### src/rtl/serial_word_pkg.sv
// Shared types and constants for the serial word receiver.
// State encoding, link bit-order names and the counter width helper.
package serial_word_pkg;

    typedef enum logic [1:0] {
        IDLE  = 2'd0,
        SHIFT = 2'd1,
        PAR   = 2'd2
    } state_t;

    localparam string DIR_LEFT  = "LEFT";
    localparam string DIR_RIGHT = "RIGHT";

    // Wide enough to hold the full word length, not just its last index.
    function automatic int count_width(input int width);
        return $clog2(width + 1);
    endfunction

endpackage

### src/rtl/serial_word_shifter.sv
// Direction-parameterised serial-in shift register and bit counter.
// word_next is the value the register takes at the coming edge.
module serial_word_shifter
    import serial_word_pkg::*;
#(
    parameter int    SHIFT_WIDTH     = 8,
    parameter string SHIFT_DIRECTION = DIR_LEFT
) (
    input  logic                                  clock,
    input  logic                                  sclr,
    input  logic                                  load,
    input  logic                                  shift,
    input  logic                                  clear,
    input  logic                                  shiftin,
    output logic [SHIFT_WIDTH-1:0]                word_next,
    output logic [count_width(SHIFT_WIDTH)-1:0]   count
);

    localparam int CW = count_width(SHIFT_WIDTH);

    logic [SHIFT_WIDTH-1:0] shreg;
    logic [SHIFT_WIDTH-1:0] shifted;
    logic [SHIFT_WIDTH-1:0] loaded;

    // A fresh word starts from a cleared register so stale bits never leak in.
    generate
        if (SHIFT_DIRECTION == DIR_RIGHT) begin : g_right
            assign shifted = {shiftin, shreg[SHIFT_WIDTH-1:1]};
            assign loaded  = {shiftin, {(SHIFT_WIDTH-1){1'b0}}};
        end else begin : g_left
            assign shifted = {shreg[SHIFT_WIDTH-2:0], shiftin};
            assign loaded  = {{(SHIFT_WIDTH-1){1'b0}}, shiftin};
        end
    endgenerate

    // NOTE: default assignment first so every path drives word_next and no latch is inferred.
    always_comb begin
        word_next = shreg;
        if (load) begin
            word_next = loaded;
        end else if (shift) begin
            word_next = shifted;
        end
    end

    // NOTE: non-blocking assignments for all state so every register samples pre-edge values.
    always_ff @(posedge clock) begin
        if (sclr) begin
            shreg <= '0;
            count <= '0;
        end else begin
            shreg <= word_next;
            if (load) begin
                count <= CW'(1);
            end else if (clear) begin
                count <= '0;
            end else if (shift) begin
                count <= count + CW'(1);
            end
        end
    end

endmodule

### src/rtl/serial_word_receiver.sv
// Serial-to-parallel word receiver with start-marker alignment and valid/ready output.
// Optional even-parity check: define SERIAL_WORD_RECEIVER_PARITY_CHECK_EN.
module serial_word_receiver
    import serial_word_pkg::*;
#(
    parameter int    SHIFT_WIDTH     = 8,
    parameter string SHIFT_DIRECTION = DIR_LEFT
) (
    input  logic                   clock,
    input  logic                   sclr,
    input  logic                   enable,
    input  logic                   sin_valid,
    input  logic                   sin_first,
    input  logic                   shiftin,
    output logic [SHIFT_WIDTH-1:0] q,
    output logic                   q_valid,
    input  logic                   q_ready,
    output logic                   q_perr,
    output logic                   overflow,
    output logic                   busy
);

    localparam int             CW         = count_width(SHIFT_WIDTH);
    localparam logic [CW-1:0]  LAST_COUNT = CW'(SHIFT_WIDTH - 1);

    state_t                 state;
    logic                   accept;
    logic                   start;
    logic                   shift_bit;
    logic                   last_bit;
    logic                   complete;
    logic                   word_perr;
    logic [SHIFT_WIDTH-1:0] word_next;
    logic [CW-1:0]          count;

    assign accept    = enable && sin_valid;
    assign start     = accept && sin_first;
    assign shift_bit = accept && !sin_first && (state == SHIFT);
    assign last_bit  = shift_bit && (count == LAST_COUNT);

`ifdef SERIAL_WORD_RECEIVER_PARITY_CHECK_EN
    // In PAR the register holds, so word_next is the finished data word.
    assign complete  = accept && !sin_first && (state == PAR);
    assign word_perr = (^word_next) ^ shiftin;
`else
    assign complete  = last_bit;
    assign word_perr = 1'b0;
`endif

    assign busy = (state != IDLE);

    serial_word_shifter #(
        .SHIFT_WIDTH     (SHIFT_WIDTH),
        .SHIFT_DIRECTION (SHIFT_DIRECTION)
    ) u_shifter (
        .clock     (clock),
        .sclr      (sclr),
        .load      (start),
        .shift     (shift_bit),
        .clear     (last_bit),
        .shiftin   (shiftin),
        .word_next (word_next),
        .count     (count)
    );

    always_ff @(posedge clock) begin
        if (sclr) begin
            state    <= IDLE;
            q        <= '0;
            q_valid  <= 1'b0;
            q_perr   <= 1'b0;
            overflow <= 1'b0;
        end else begin
            // NOTE: the later assignment wins, so a word landing on a handshake keeps q_valid high.
            if (q_valid && q_ready) begin
                q_valid <= 1'b0;
            end
            if (complete) begin
                if (!q_valid || q_ready) begin
                    q       <= word_next;
                    q_perr  <= word_perr;
                    q_valid <= 1'b1;
                end else begin
                    overflow <= 1'b1;
                end
            end

            if (start) begin
                state <= SHIFT;
            end else if (last_bit) begin
`ifdef SERIAL_WORD_RECEIVER_PARITY_CHECK_EN
                state <= PAR;
`else
                state <= IDLE;
`endif
            end else if (complete) begin
                state <= IDLE;
            end
        end
    end

endmodule

### config.mk
export PLATFORM = asap7
export DESIGN_NAME = serial_word_receiver
export DESIGN_NICKNAME = d
export VERILOG_FILES = /design/src/rtl/serial_word_pkg.sv /design/src/rtl/serial_word_shifter.sv /design/src/rtl/serial_word_receiver.sv
export SDC_FILE = /design/constraint.sdc
export NUM_CORES = 1
export LEC_CHECK = 0
export ABC_AREA = 1
export BUFFER_PORTS_ARGS = -buffer_cell BUFx2_ASAP7_75t_R
export CAP_MARGIN = 20
export CORE_UTILIZATION = 56
export CORNER = BC
export CTS_CLUSTER_DIAMETER = 40
export CTS_CLUSTER_SIZE = 8
export DETAILED_ROUTE_END_ITERATION = 16
export GPL_TIMING_DRIVEN = 0
export PLACE_DENSITY = 0.8
export SLEW_MARGIN = 5
export SYNTH_ARGS = -nofsm -noshare
export SYNTH_HDL_FRONTEND = slang
export SYNTH_SLANG_ARGS = --single-unit
export TNS_END_PERCENT = 5
### constraint.sdc
# times in ps, capacitances in fF
create_clock -name clock -period 207 [get_ports clock]
set_input_delay 20.7 -clock clock [delete_from_list [all_inputs] [get_ports clock]]
set_output_delay 20.7 -clock clock [all_outputs]
set_load 2 [all_outputs]
==> results of run 1 <==
cells by family after synthesis:
group / count (synthesis) / share of synthesized area [%]
AND/OR/NAND/NOR: 53 / 32.2
buffers and inverters: 32 / 9.40
AO/OA/AOI/OAI: 24 / 17.7
flip-flops: 23 / 40.4
other: 1 / 0.264
layer usage:
layer	vias to the layer above	wire length [um]	GRT usage, %	part of all wire, %
M7	-	0	0	0
M4	13	14	1.81	6.1
M2	511	92	12.2	40
M6	0	0	0	0
M5	0	8	2.00	3.5
M1	450	-	-	-
M3	40	114	10.8	50
path summary, 6_finish.rpt:
path                            slack (ps)            endpoint          startpoint
worst min register to register          39  u_shifter.count[3]  u_shifter.count[3]
worst min-delay path                   0.9            state[0]                sclr
worst max register to register          41  u_shifter.count[2]  u_shifter.count[0]
worst max-delay path                    41  u_shifter.count[2]  u_shifter.count[0]
final cells by class:
type / count / area, um2
fillers: 152 / 8.38
tie cells: 1 / 0.0437
plain buffers: 4 / 0.306
clock buffers: 4 / 0.452
repair buffers: 16 / 1.17
multi-input cells: 77 / 8.28
inverters: 28 / 1.25
flip-flops and latches: 23 / 6.71
well taps: 38 / 1.11
placed cells by master, fill, tap and decap left out:
master    count
NOR2x1       22
BUFx2        22
INVx2         2
AOI22x1       6
TIELOx1       1
AND2x2        3
AOI211x1      1
AO21x1        1
OR2x2         1
OA21x2        4
NAND2x1      12
NAND3x1       1
NOR3x2        1
BUFx12        1
AO21x2        1
NAND2x2       2
OAI21x1       9
AOI21x1       2
AND4x1        6
DFFHQNx1     23
NOR2x2        4
INVx1        26
AND3x1        1
BUFx3         1
registers in the layout, indices dropped and copies added, names as in the netlist:
register,cells
u_shifter.count,4
state,1
q,8
u_shifter.shreg,8
overflow,1
q_valid,1
through the flow:
| stage | instances | setup WS (ps) | util (%) | total power (uW) |
|---|---|---|---|---|
| floorplan | 133 | 47.1 | - | 192 |
| global placement | 187 | 38.7 | 68.1 | 197 |
| detailed placement | 187 | 36.2 | 68.1 | 197 |
| CTS | 191 | 39.3 | 69.7 | 295 |
| global route | 191 | 36.2 | 69.7 | 301 |
| finish | 191 | 40.9 | 69.7 | 294 |
report_power, final:
group / total [uW] / switching, uW / internal [uW]
combinational: 20.3 / 13.4 / 6.84
clock: 104 / 51.3 / 52.6
sequential: 170 / 1.89 / 168
==> metrics.md, run 1 <==
| Metric | Value |
|---|---|
| H-tree depth | 1 |
| DP HPWL | 192 um |
| Pwr Density | 15200 nW/um2 |
| First-pass GRT wire length | 409 um |
| Ys async rst share | 0% |
| Antenna cells | 0 |
| Synth Flop Type | DFFHQNx1 |
| Worst Path Required | 237 ps |
| Via Count | 1014 |
| Routed Wire Length | 229 um |
| Relative slew slack | 83.1% |
| Yosys warnings | 1 |
| Maximum vdd drop | 0.00756 V |
| Setup Fix Bufs, Post-CTS | 0 |
| Setup crit end kind | flop |
| Mapped Nets | 140 |
| Global route overflow | 0 |
| Top-count cell post-synth | INVx1 |
| Global placement routability congestion | 0.491 |
| Setup TNS | 0 ps |
| Top cells by area, synth | DFFHQNx1, NOR2x1, INVx1 |
| CP arrival | 196 ps |
| Status | completed |
| Clock root buffer | BUFx2 |
| Slowest CP cell | DFFHQNx1 |
| Syn-to-layout area delta | 16.4% |
| Syn Inst Count | 133 |
| # hold bufs at CTS | 0 |
| Max-slew violation count | 0 |
| Routed vias/inst | 5.31 |
| Design area | 19.3 um2 |
| Startpoint Class | flop |
| Rows | 19 |
| Max cap viols | 0 |
| Die outline height | 7.44 um |
| Seq cells post-synth | 23 |
| Synth Cell Area | 16.6 um2 |
| Vias in the first global route | 1010 |
| Critical-path maximum fanout | 10 |
| CP cell instances | NOR2x2 -> INVx2 -> NOR2x2 -> NAND2x2 -> INVx2 -> AO21x2 -> NOR2x2 |
| Crit path kind | flop to flop |
| RSZ-0062 raised after global routing | no |
| # setup viols final | 0 |
| Min Tclk post-route | 166 ps |
| Leading area contributor after synthesis | DFFHQNx1 |
| Total core area | 27.7 um2 |
| Critical path depth in cells | 7 |
| Final hold slack | 0.946 ps |
| Detailed Route Iter0 Violations | 5 |
| Die width | 7.44 um |
| Worst min-delay path class | input pin to flop |
| Clock buffer depth | 2 |
| Reg clk slew, reported paths | 28 ps |
| List of most frequent post-synthesis cells | INVx1, DFFHQNx1, NOR2x1 |
| Antenna Nets Post-Route | 0 |
| Static Leakage | 0.0114 uW |
| Distinct cell type count of the synthesized netlist | 23 |
| Sequential fraction of the synthesis area | 40.4% |
| Placed Area | 18.9 um2 |
| Final Hold Vio Count | 0 |
| Worst Tran Pin Value | 54.1 ps |
| Reg2Reg Depth | 7 |
| Delay-heaviest family, CP | simple AND/OR/NAND/NOR gates |
| Tcrit/Tclk final | 80.2% |
| Port bufs | 16 |
| Initial Utilization | 59.9% |
| Clk Latency, worst-skew pair | 35 ps |
| Post-cts resize count | 0 |
| WHS Path Cells | 2 |
| Remaining DRCs | 0 |
| 1st-pass router iterations | 2 |
| Total GRT Usage | 5.50% |
| Largest net degree at the start of global routing | 14 |
| CTS buffer count | 3 |
| CTS tree | built |
| Mean Syn Cell Area | 0.125 um2 |
| Clock sink count | 23 |
| F_max | 6020 MHz |
| Area share of the largest cell type after synthesis | 40.4% |
| Most common cell on crit path | NOR2x2 |
| Final Net Count | 161 |
| Share of cells above drive strength 1 | 27.5% |
| Die ar. | 55.4 um2 |
| CP max stage delay | 55 ps |
| WP buf/inv | 2 |
| Fin Clk Skew | 2.37 ps |
| Wirelength per Cell | 1.20 um |
| I/O pin count | 19 |
No activity file was read; power rests on OpenSTA's default activity.
==> run 2: changes to the inputs <==
- clock period: 207 -> 170 ps (I/O delays scaled with it)
==> run 2 against run 1 <==
  * Sequential power grew 22%
  * Cell count up 0.52%
  * Via count increased by 0.89%
  * Global-route usage barely moved
  * Wire length increased by 0.87%
  * Combinational power is 24% higher
  * Register-to-register slack worse by 35 ps
  * Largest cell class unchanged
  * Highest routed layer unchanged
==> metrics.md, run 2 (synthesis gave the netlist of run 1 again) <==
| Metric | Value |
|---|---|
| Status | completed (unchanged) |
| Final Hold Vio Count | 0 (unchanged) |
| Number of fill cells | 153 (was 152) |
| Max cap viols | 0 (unchanged) |
| Die ar. | 55.4 um2 (unchanged) |
| Worst min-delay path class | input pin to flop (unchanged) |
| Global placement routability congestion | 0.491 (unchanged) |
| Relative slew slack | 83.1% (about the same) |
| I/O pin count | 19 (unchanged) |
| CTS tree | built (unchanged) |
| Most common cell after layout, fill and taps aside | INVx1 (unchanged) |
| Static Leakage | 0.0115 uW (was 0.0114 uW) |
| Crit path kind | flop to flop (unchanged) |
| Rows | 19 (unchanged) |
| Setup crit end kind | flop (unchanged) |
| Port bufs | 16 (unchanged) |
| Placed Area | 18.9 um2 (unchanged) |
| First-pass GRT wire length | 411 um (was 409 um) |
| Critical-path maximum fanout | 10 (unchanged) |
| Total core area | 27.7 um2 (unchanged) |
| Clock root buffer | BUFx2 (unchanged) |
| Share of cells above drive strength 1 | 28.6% (was 27.5%) |
| Initial Utilization | 59.9% (unchanged) |
| CTS buffer count | 3 (unchanged) |
| # setup viols final | 0 (unchanged) |
| DP HPWL | 192 um (unchanged) |
| Via Count | 1023 (was 1014) |
| Tcrit/Tclk final | 96.6% (was 80.2%) |
| F_max | 6090 MHz (was 6020 MHz) |
| Reg clk slew, reported paths | 28 ps (about the same) |
| Worst Path Required | 200 ps (was 237 ps) |
| Die width | 7.44 um (unchanged) |
| CP arrival | 194 ps (was 196 ps) |
| Syn-to-layout area delta | 17.0% (was 16.4%) |
| Fin Clk Skew | 2.74 ps (was 2.37 ps) |
| Total GRT Usage | 5.52% (was 5.50%) |
| Antenna Nets Post-Route | 0 (unchanged) |
| Design area | 19.4 um2 (was 19.3 um2) |
| 1st-pass router iterations | 2 (unchanged) |
| Setup Fix Bufs, Post-CTS | 0 (unchanged) |
| Maximum vdd drop | 0.00922 V (was 0.00756 V) |
| Pwr Density | 18500 nW/um2 (was 15200 nW/um2) |
| Routed vias/inst | 5.33 (was 5.31) |
| Worst Tran Pin Value | 54.1 ps (about the same) |
| Max-slew violation count | 0 (unchanged) |
| Clock buffer depth | 2 (unchanged) |
| Clock sink count | 23 (unchanged) |
| Vias in the first global route | 1015 (was 1010) |
| Min Tclk post-route | 164 ps (was 166 ps) |
| Startpoint Class | flop (unchanged) |
| Biggest regs | q: 8 flops, u_shifter.shreg: 8 flops, u_shifter.count: 4 flops (unchanged) |
| Die outline height | 7.44 um (unchanged) |
| Clk Latency, worst-skew pair | 36 ps (was 35 ps) |
| Antenna cells | 0 (unchanged) |
| Most frequent cells in the layout | INVx1, BUFx2, NOR2x1, DFFHQNx1, NAND2x1 (was INVx1, DFFHQNx1, BUFx2, NOR2x1, NAND2x1) |
| H-tree depth | 1 (unchanged) |
| Largest net degree at the start of global routing | 14 (unchanged) |
| Remaining DRCs | 0 (unchanged) |
| Global route overflow | 0 (unchanged) |
| Routed Wire Length | 231 um (was 229 um) |
| Power Total | 359 uW (was 294 uW) |
| RSZ-0062 raised after global routing | no (unchanged) |
| Final Net Count | 162 (was 161) |
| Wirelength per Cell | 1.20 um (about the same) |
| Detailed Route Iter0 Violations | 14 (was 5) |
[run 2: layout make-up]
cell class,count,area (um2),area share [%]
inverter,28,1.25,6.46
timing repair buffer,17,1.24,6.39
clock buffer,4,0.452,2.33
tie,1,0.0437,0.225
multi-input combinational,77,8.28,42.7
buffer,4,0.306,1.58
sequential,23,6.72,34.6
tap,38,1.11,5.71
[run 2: through the flow]
| stage | util [%] | cells | hold WS [ps] | setup slack [ps] | setup TNS [ps] |
|---|---|---|---|---|---|
| finish | 70.1 | 192 | 8.61 | 5.86 | 0 |
| global route | 70.1 | 192 | 8.38 | 0.526 | 0 |
| CTS | 70.0 | 192 | 8.28 | 2.30 | 0 |
| detailed placement | 68.1 | 187 | 38.1 | -0.753 | -0.753 |
| global placement | 68.1 | 187 | 37.8 | 1.74 | 0 |
| floorplan | - | 133 | 35.2 | 10.1 | 0 |
[run 2: final timing paths]
check / from / end / slack, ps / depth (start not counted)
worst min register to register: u_shifter.count[3] / u_shifter.count[3] / 39 / 1
worst max register to register: u_shifter.count[2] / u_shifter.count[2] / 6 / 7
worst min-delay path: sclr / state[0] / 9 / 3
worst max-delay path: u_shifter.count[2] / u_shifter.count[2] / 6 / 7
[run 2: critical path: stages, from the launching register on]
cell      delay, ps
DFFHQNx1         49
INVx1            10
NAND2x1          13
NOR2x2           19
NAND2x2          30
INVx2             9
AO21x2           21
NOR2x2            6
[run 2: power breakdown]
| group | internal, uW | total [uW] | leakage (uW) | switching (uW) |
|---|---|---|---|---|
| Combinational | 8.70 | 25.2 | 0.00734 | 16.5 |
| Sequential | 205 | 207 | 0.00383 | 2.30 |
| Clock | 64.1 | 127 | 0.000359 | 63.1 |
[run 2: per-layer routing]
metal  up-vias  GRT usage [%]  wire (um)
M1         452              -          -
M2         520           12.3         95
M3          38           10.9        114
M4          13           1.67         12
M5           0           2.00          8
M6           0              0          0
M7           -              0          0
[run 2: repair_timing]
| item | CTS | global route |
|---|---|---|
| resized for setup | 0 | 1 |
| setup endpoints to repair | 0 | 1 |
| hold buffers | 1 | 0 |
| endpoints found under the hold margin | 1 | 0 |
==> run 3: changes to the inputs <==
- CORE_MARGIN: unset -> 0.5
- PLACE_DENSITY: 0.8 -> 0.88
==> run 3 against run 2 <==
  * Worst hold slack gained 0.45 ps
  * Design area grew 2.3%
  * Clock-buffer cell count is the same
  * Global-route usage grew 1.8 points
  * Maximum frequency grew 1.2%
  * Wire length shrank 5.2%
  * Largest cell class unchanged
  * Largest power group unchanged
==> metrics.md, run 3 (synthesis gave the netlist of run 1 again) <==
| Metric | Value |
|---|---|
| Status | completed (unchanged) |
| Die outline height | 6.44 um (was 7.44 um) |
| Detailed Route Iter0 Violations | 14 (unchanged) |
| # setup viols final | 0 (unchanged) |
| Min Tclk post-route | 162 ps (was 164 ps) |
| Global placement routability congestion | 0.475 (was 0.491) |
| Die width | 6.44 um (was 7.44 um) |
| Power Total | 324 uW (was 359 uW) |
| Antenna Nets Post-Route | 0 (unchanged) |
| Rows | 20 (was 19) |
| Max cap viols | 0 (unchanged) |
| RR Startpoint | u_shifter.count[0] (was u_shifter.count[2]) |
| Worst setup margin | 7.77 ps (was 5.86 ps) |
| Share of cells above drive strength 1 | 30.2% (was 28.6%) |
| Relative slew slack | 83.5% (was 83.1%) |
| Final Net Count | 167 (was 162) |
| Number of fill cells | 154 (was 153) |
| Antenna cells | 0 (unchanged) |
| Initial Utilization | 56.9% (was 59.9%) |
| Most frequent cells in the layout | INVx1, BUFx2, DFFHQNx1 (was INVx1, BUFx2, NOR2x1, DFFHQNx1, NAND2x1) |
| Reg clk slew, reported paths | 28 ps (about the same) |
| Startpoint Class | flop (unchanged) |
| Placed Area | 18.9 um2 (about the same) |
| Vias in the first global route | 1035 (was 1015) |
| Clock root buffer | BUFx2 (unchanged) |
| 1st-pass router iterations | 2 (unchanged) |
| Via Count | 1052 (was 1023) |
| Worst Path Required | 198 ps (was 200 ps) |
| Setup crit end kind | flop (unchanged) |
| Largest net degree at the start of global routing | 13 (was 14) |
| Clk Latency, worst-skew pair | 36 ps (about the same) |
| CTS tree | built (unchanged) |
| Port bufs | 16 (unchanged) |
| Remaining DRCs | 0 (unchanged) |
| Most common cell after layout, fill and taps aside | INVx1 (unchanged) |
| Pre-CTS setup slack | 0.589 ps (was -0.753 ps) |
| Syn-to-layout area delta | 19.6% (was 17.0%) |
| Design area | 19.8 um2 (was 19.4 um2) |
| Crit path kind | flop to flop (unchanged) |
| Biggest regs | q: 8 flops, u_shifter.shreg: 8 flops, u_shifter.count: 4 flops (unchanged) |
| Total GRT Usage | 7.29% (was 5.52%) |
| CP arrival | 190 ps (was 194 ps) |
| F_max | 6160 MHz (was 6090 MHz) |
| Post-cts resize count | 0 (unchanged) |
| Worst r2r dst | q[2] (was u_shifter.count[2]) |
| Pwr Density | 16300 nW/um2 (was 18500 nW/um2) |
| CTS buffer count | 3 (unchanged) |
| First-pass GRT wire length | 391 um (was 411 um) |
| Critical Path Sink | q[2] (was u_shifter.count[2]) |
| Final Hold Vio Count | 0 (unchanged) |
| Die ar. | 41.5 um2 (was 55.4 um2) |
| Static Leakage | 0.0124 uW (was 0.0115 uW) |
| Critical-path maximum fanout | 8 (was 10) |
| Worst min-delay path class | input pin to flop (unchanged) |
| Total core area | 29.2 um2 (was 27.7 um2) |
| Wirelength per Cell | 1.10 um (was 1.20 um) |
| DP HPWL | 175 um (was 192 um) |
| Max-slew violation count | 0 (unchanged) |
| Reg2Reg Depth | 8 (was 7) |
| H-tree depth | 1 (unchanged) |
| I/O pin count | 19 (unchanged) |
| Fin Clk Skew | 3.16 ps (was 2.74 ps) |
| Clock buffer depth | 2 (unchanged) |
| Maximum vdd drop | 0.0100 V (was 0.00922 V) |
| Tcrit/Tclk final | 95.4% (was 96.6%) |
| Global route overflow | 0 (unchanged) |
| Worst Tran Pin Value | 52.9 ps (was 54.1 ps) |
| Clock sink count | 23 (unchanged) |
| Final core utilization | 68.1% (was 70.1%) |
| Routed vias/inst | 5.29 (was 5.33) |
| Routed Wire Length | 219 um (was 231 um) |
| R2r setup slk | 8 ps (was 6 ps) |
| Critical path startpoint | u_shifter.count[0] (was u_shifter.count[2]) |
[run 3: power breakdown]
part / switching [uW] / internal, uW / total (uW)
clock: 60.5 / 31.6 / 92.2
sequential: 2.29 / 204 / 207
combinational: 16.5 / 8.71 / 25.2
total: 79.3 / 245 / 324
[run 3: through the flow]
stage | TNS (ps) | hold WS, ps | std cells
global placement | 0 | 37.9 | 189
global route | -0.609 | 8.86 | 199
detailed placement | 0 | 38.5 | 189
CTS | 0 | 9.26 | 194
finish | 0 | 9.07 | 199
floorplan | 0 | 35.2 | 133
[run 3: area by class of cell]
cell class	count	area (um2)	share of cell area [%]
multi-input cells	77	8.28	41.7
repair buffers	22	1.79	9.04
flip-flops and latches	23	6.71	33.8
inverters	28	1.25	6.32
plain buffers	4	0.306	1.54
tie cells	1	0.0437	0.220
clock buffers	4	0.292	1.47
well taps	40	1.17	5.88
[run 3: worst min path at each step]
stage / from / depth (start not counted) / endpoint / slack (ps)
detailed placement: sclr / 2 / state[0] / 38
floorplan: sclr / 2 / state[0] / 35
CTS: sclr / 3 / state[0] / 9
finish: sclr / 3 / state[0] / 9
global placement: sclr / 2 / state[0] / 38
global route: sclr / 3 / state[0] / 9
[run 3: worst max-delay path, stage by stage, from the launching register on]
cell	delay, ps
DFFHQNx1	54
NOR2x2	14
INVx2	8
NOR2x2	16
NAND2x2	16
BUFx6f	17
OAI21x1	9
NAND2x1	9
NOR2x1	8
[run 3: timing repair]
action / in CTS / in global routing
setup endpoints to repair: 0 / 1
hold buffers: 1 / 0
setup buffers: 0 / 5
hold endpoints to repair: 1 / 0
[run 3: layer usage]
layer / track usage, % / wire length, um / vias up
M1: - / - / 461
M2: 15.1 / 87 / 542
M3: 15.0 / 111 / 39
M4: 2.33 / 13 / 10
M5: 3.33 / 6 / 0
M6: 0 / 0 / 0
M7: 0 / 0 / -
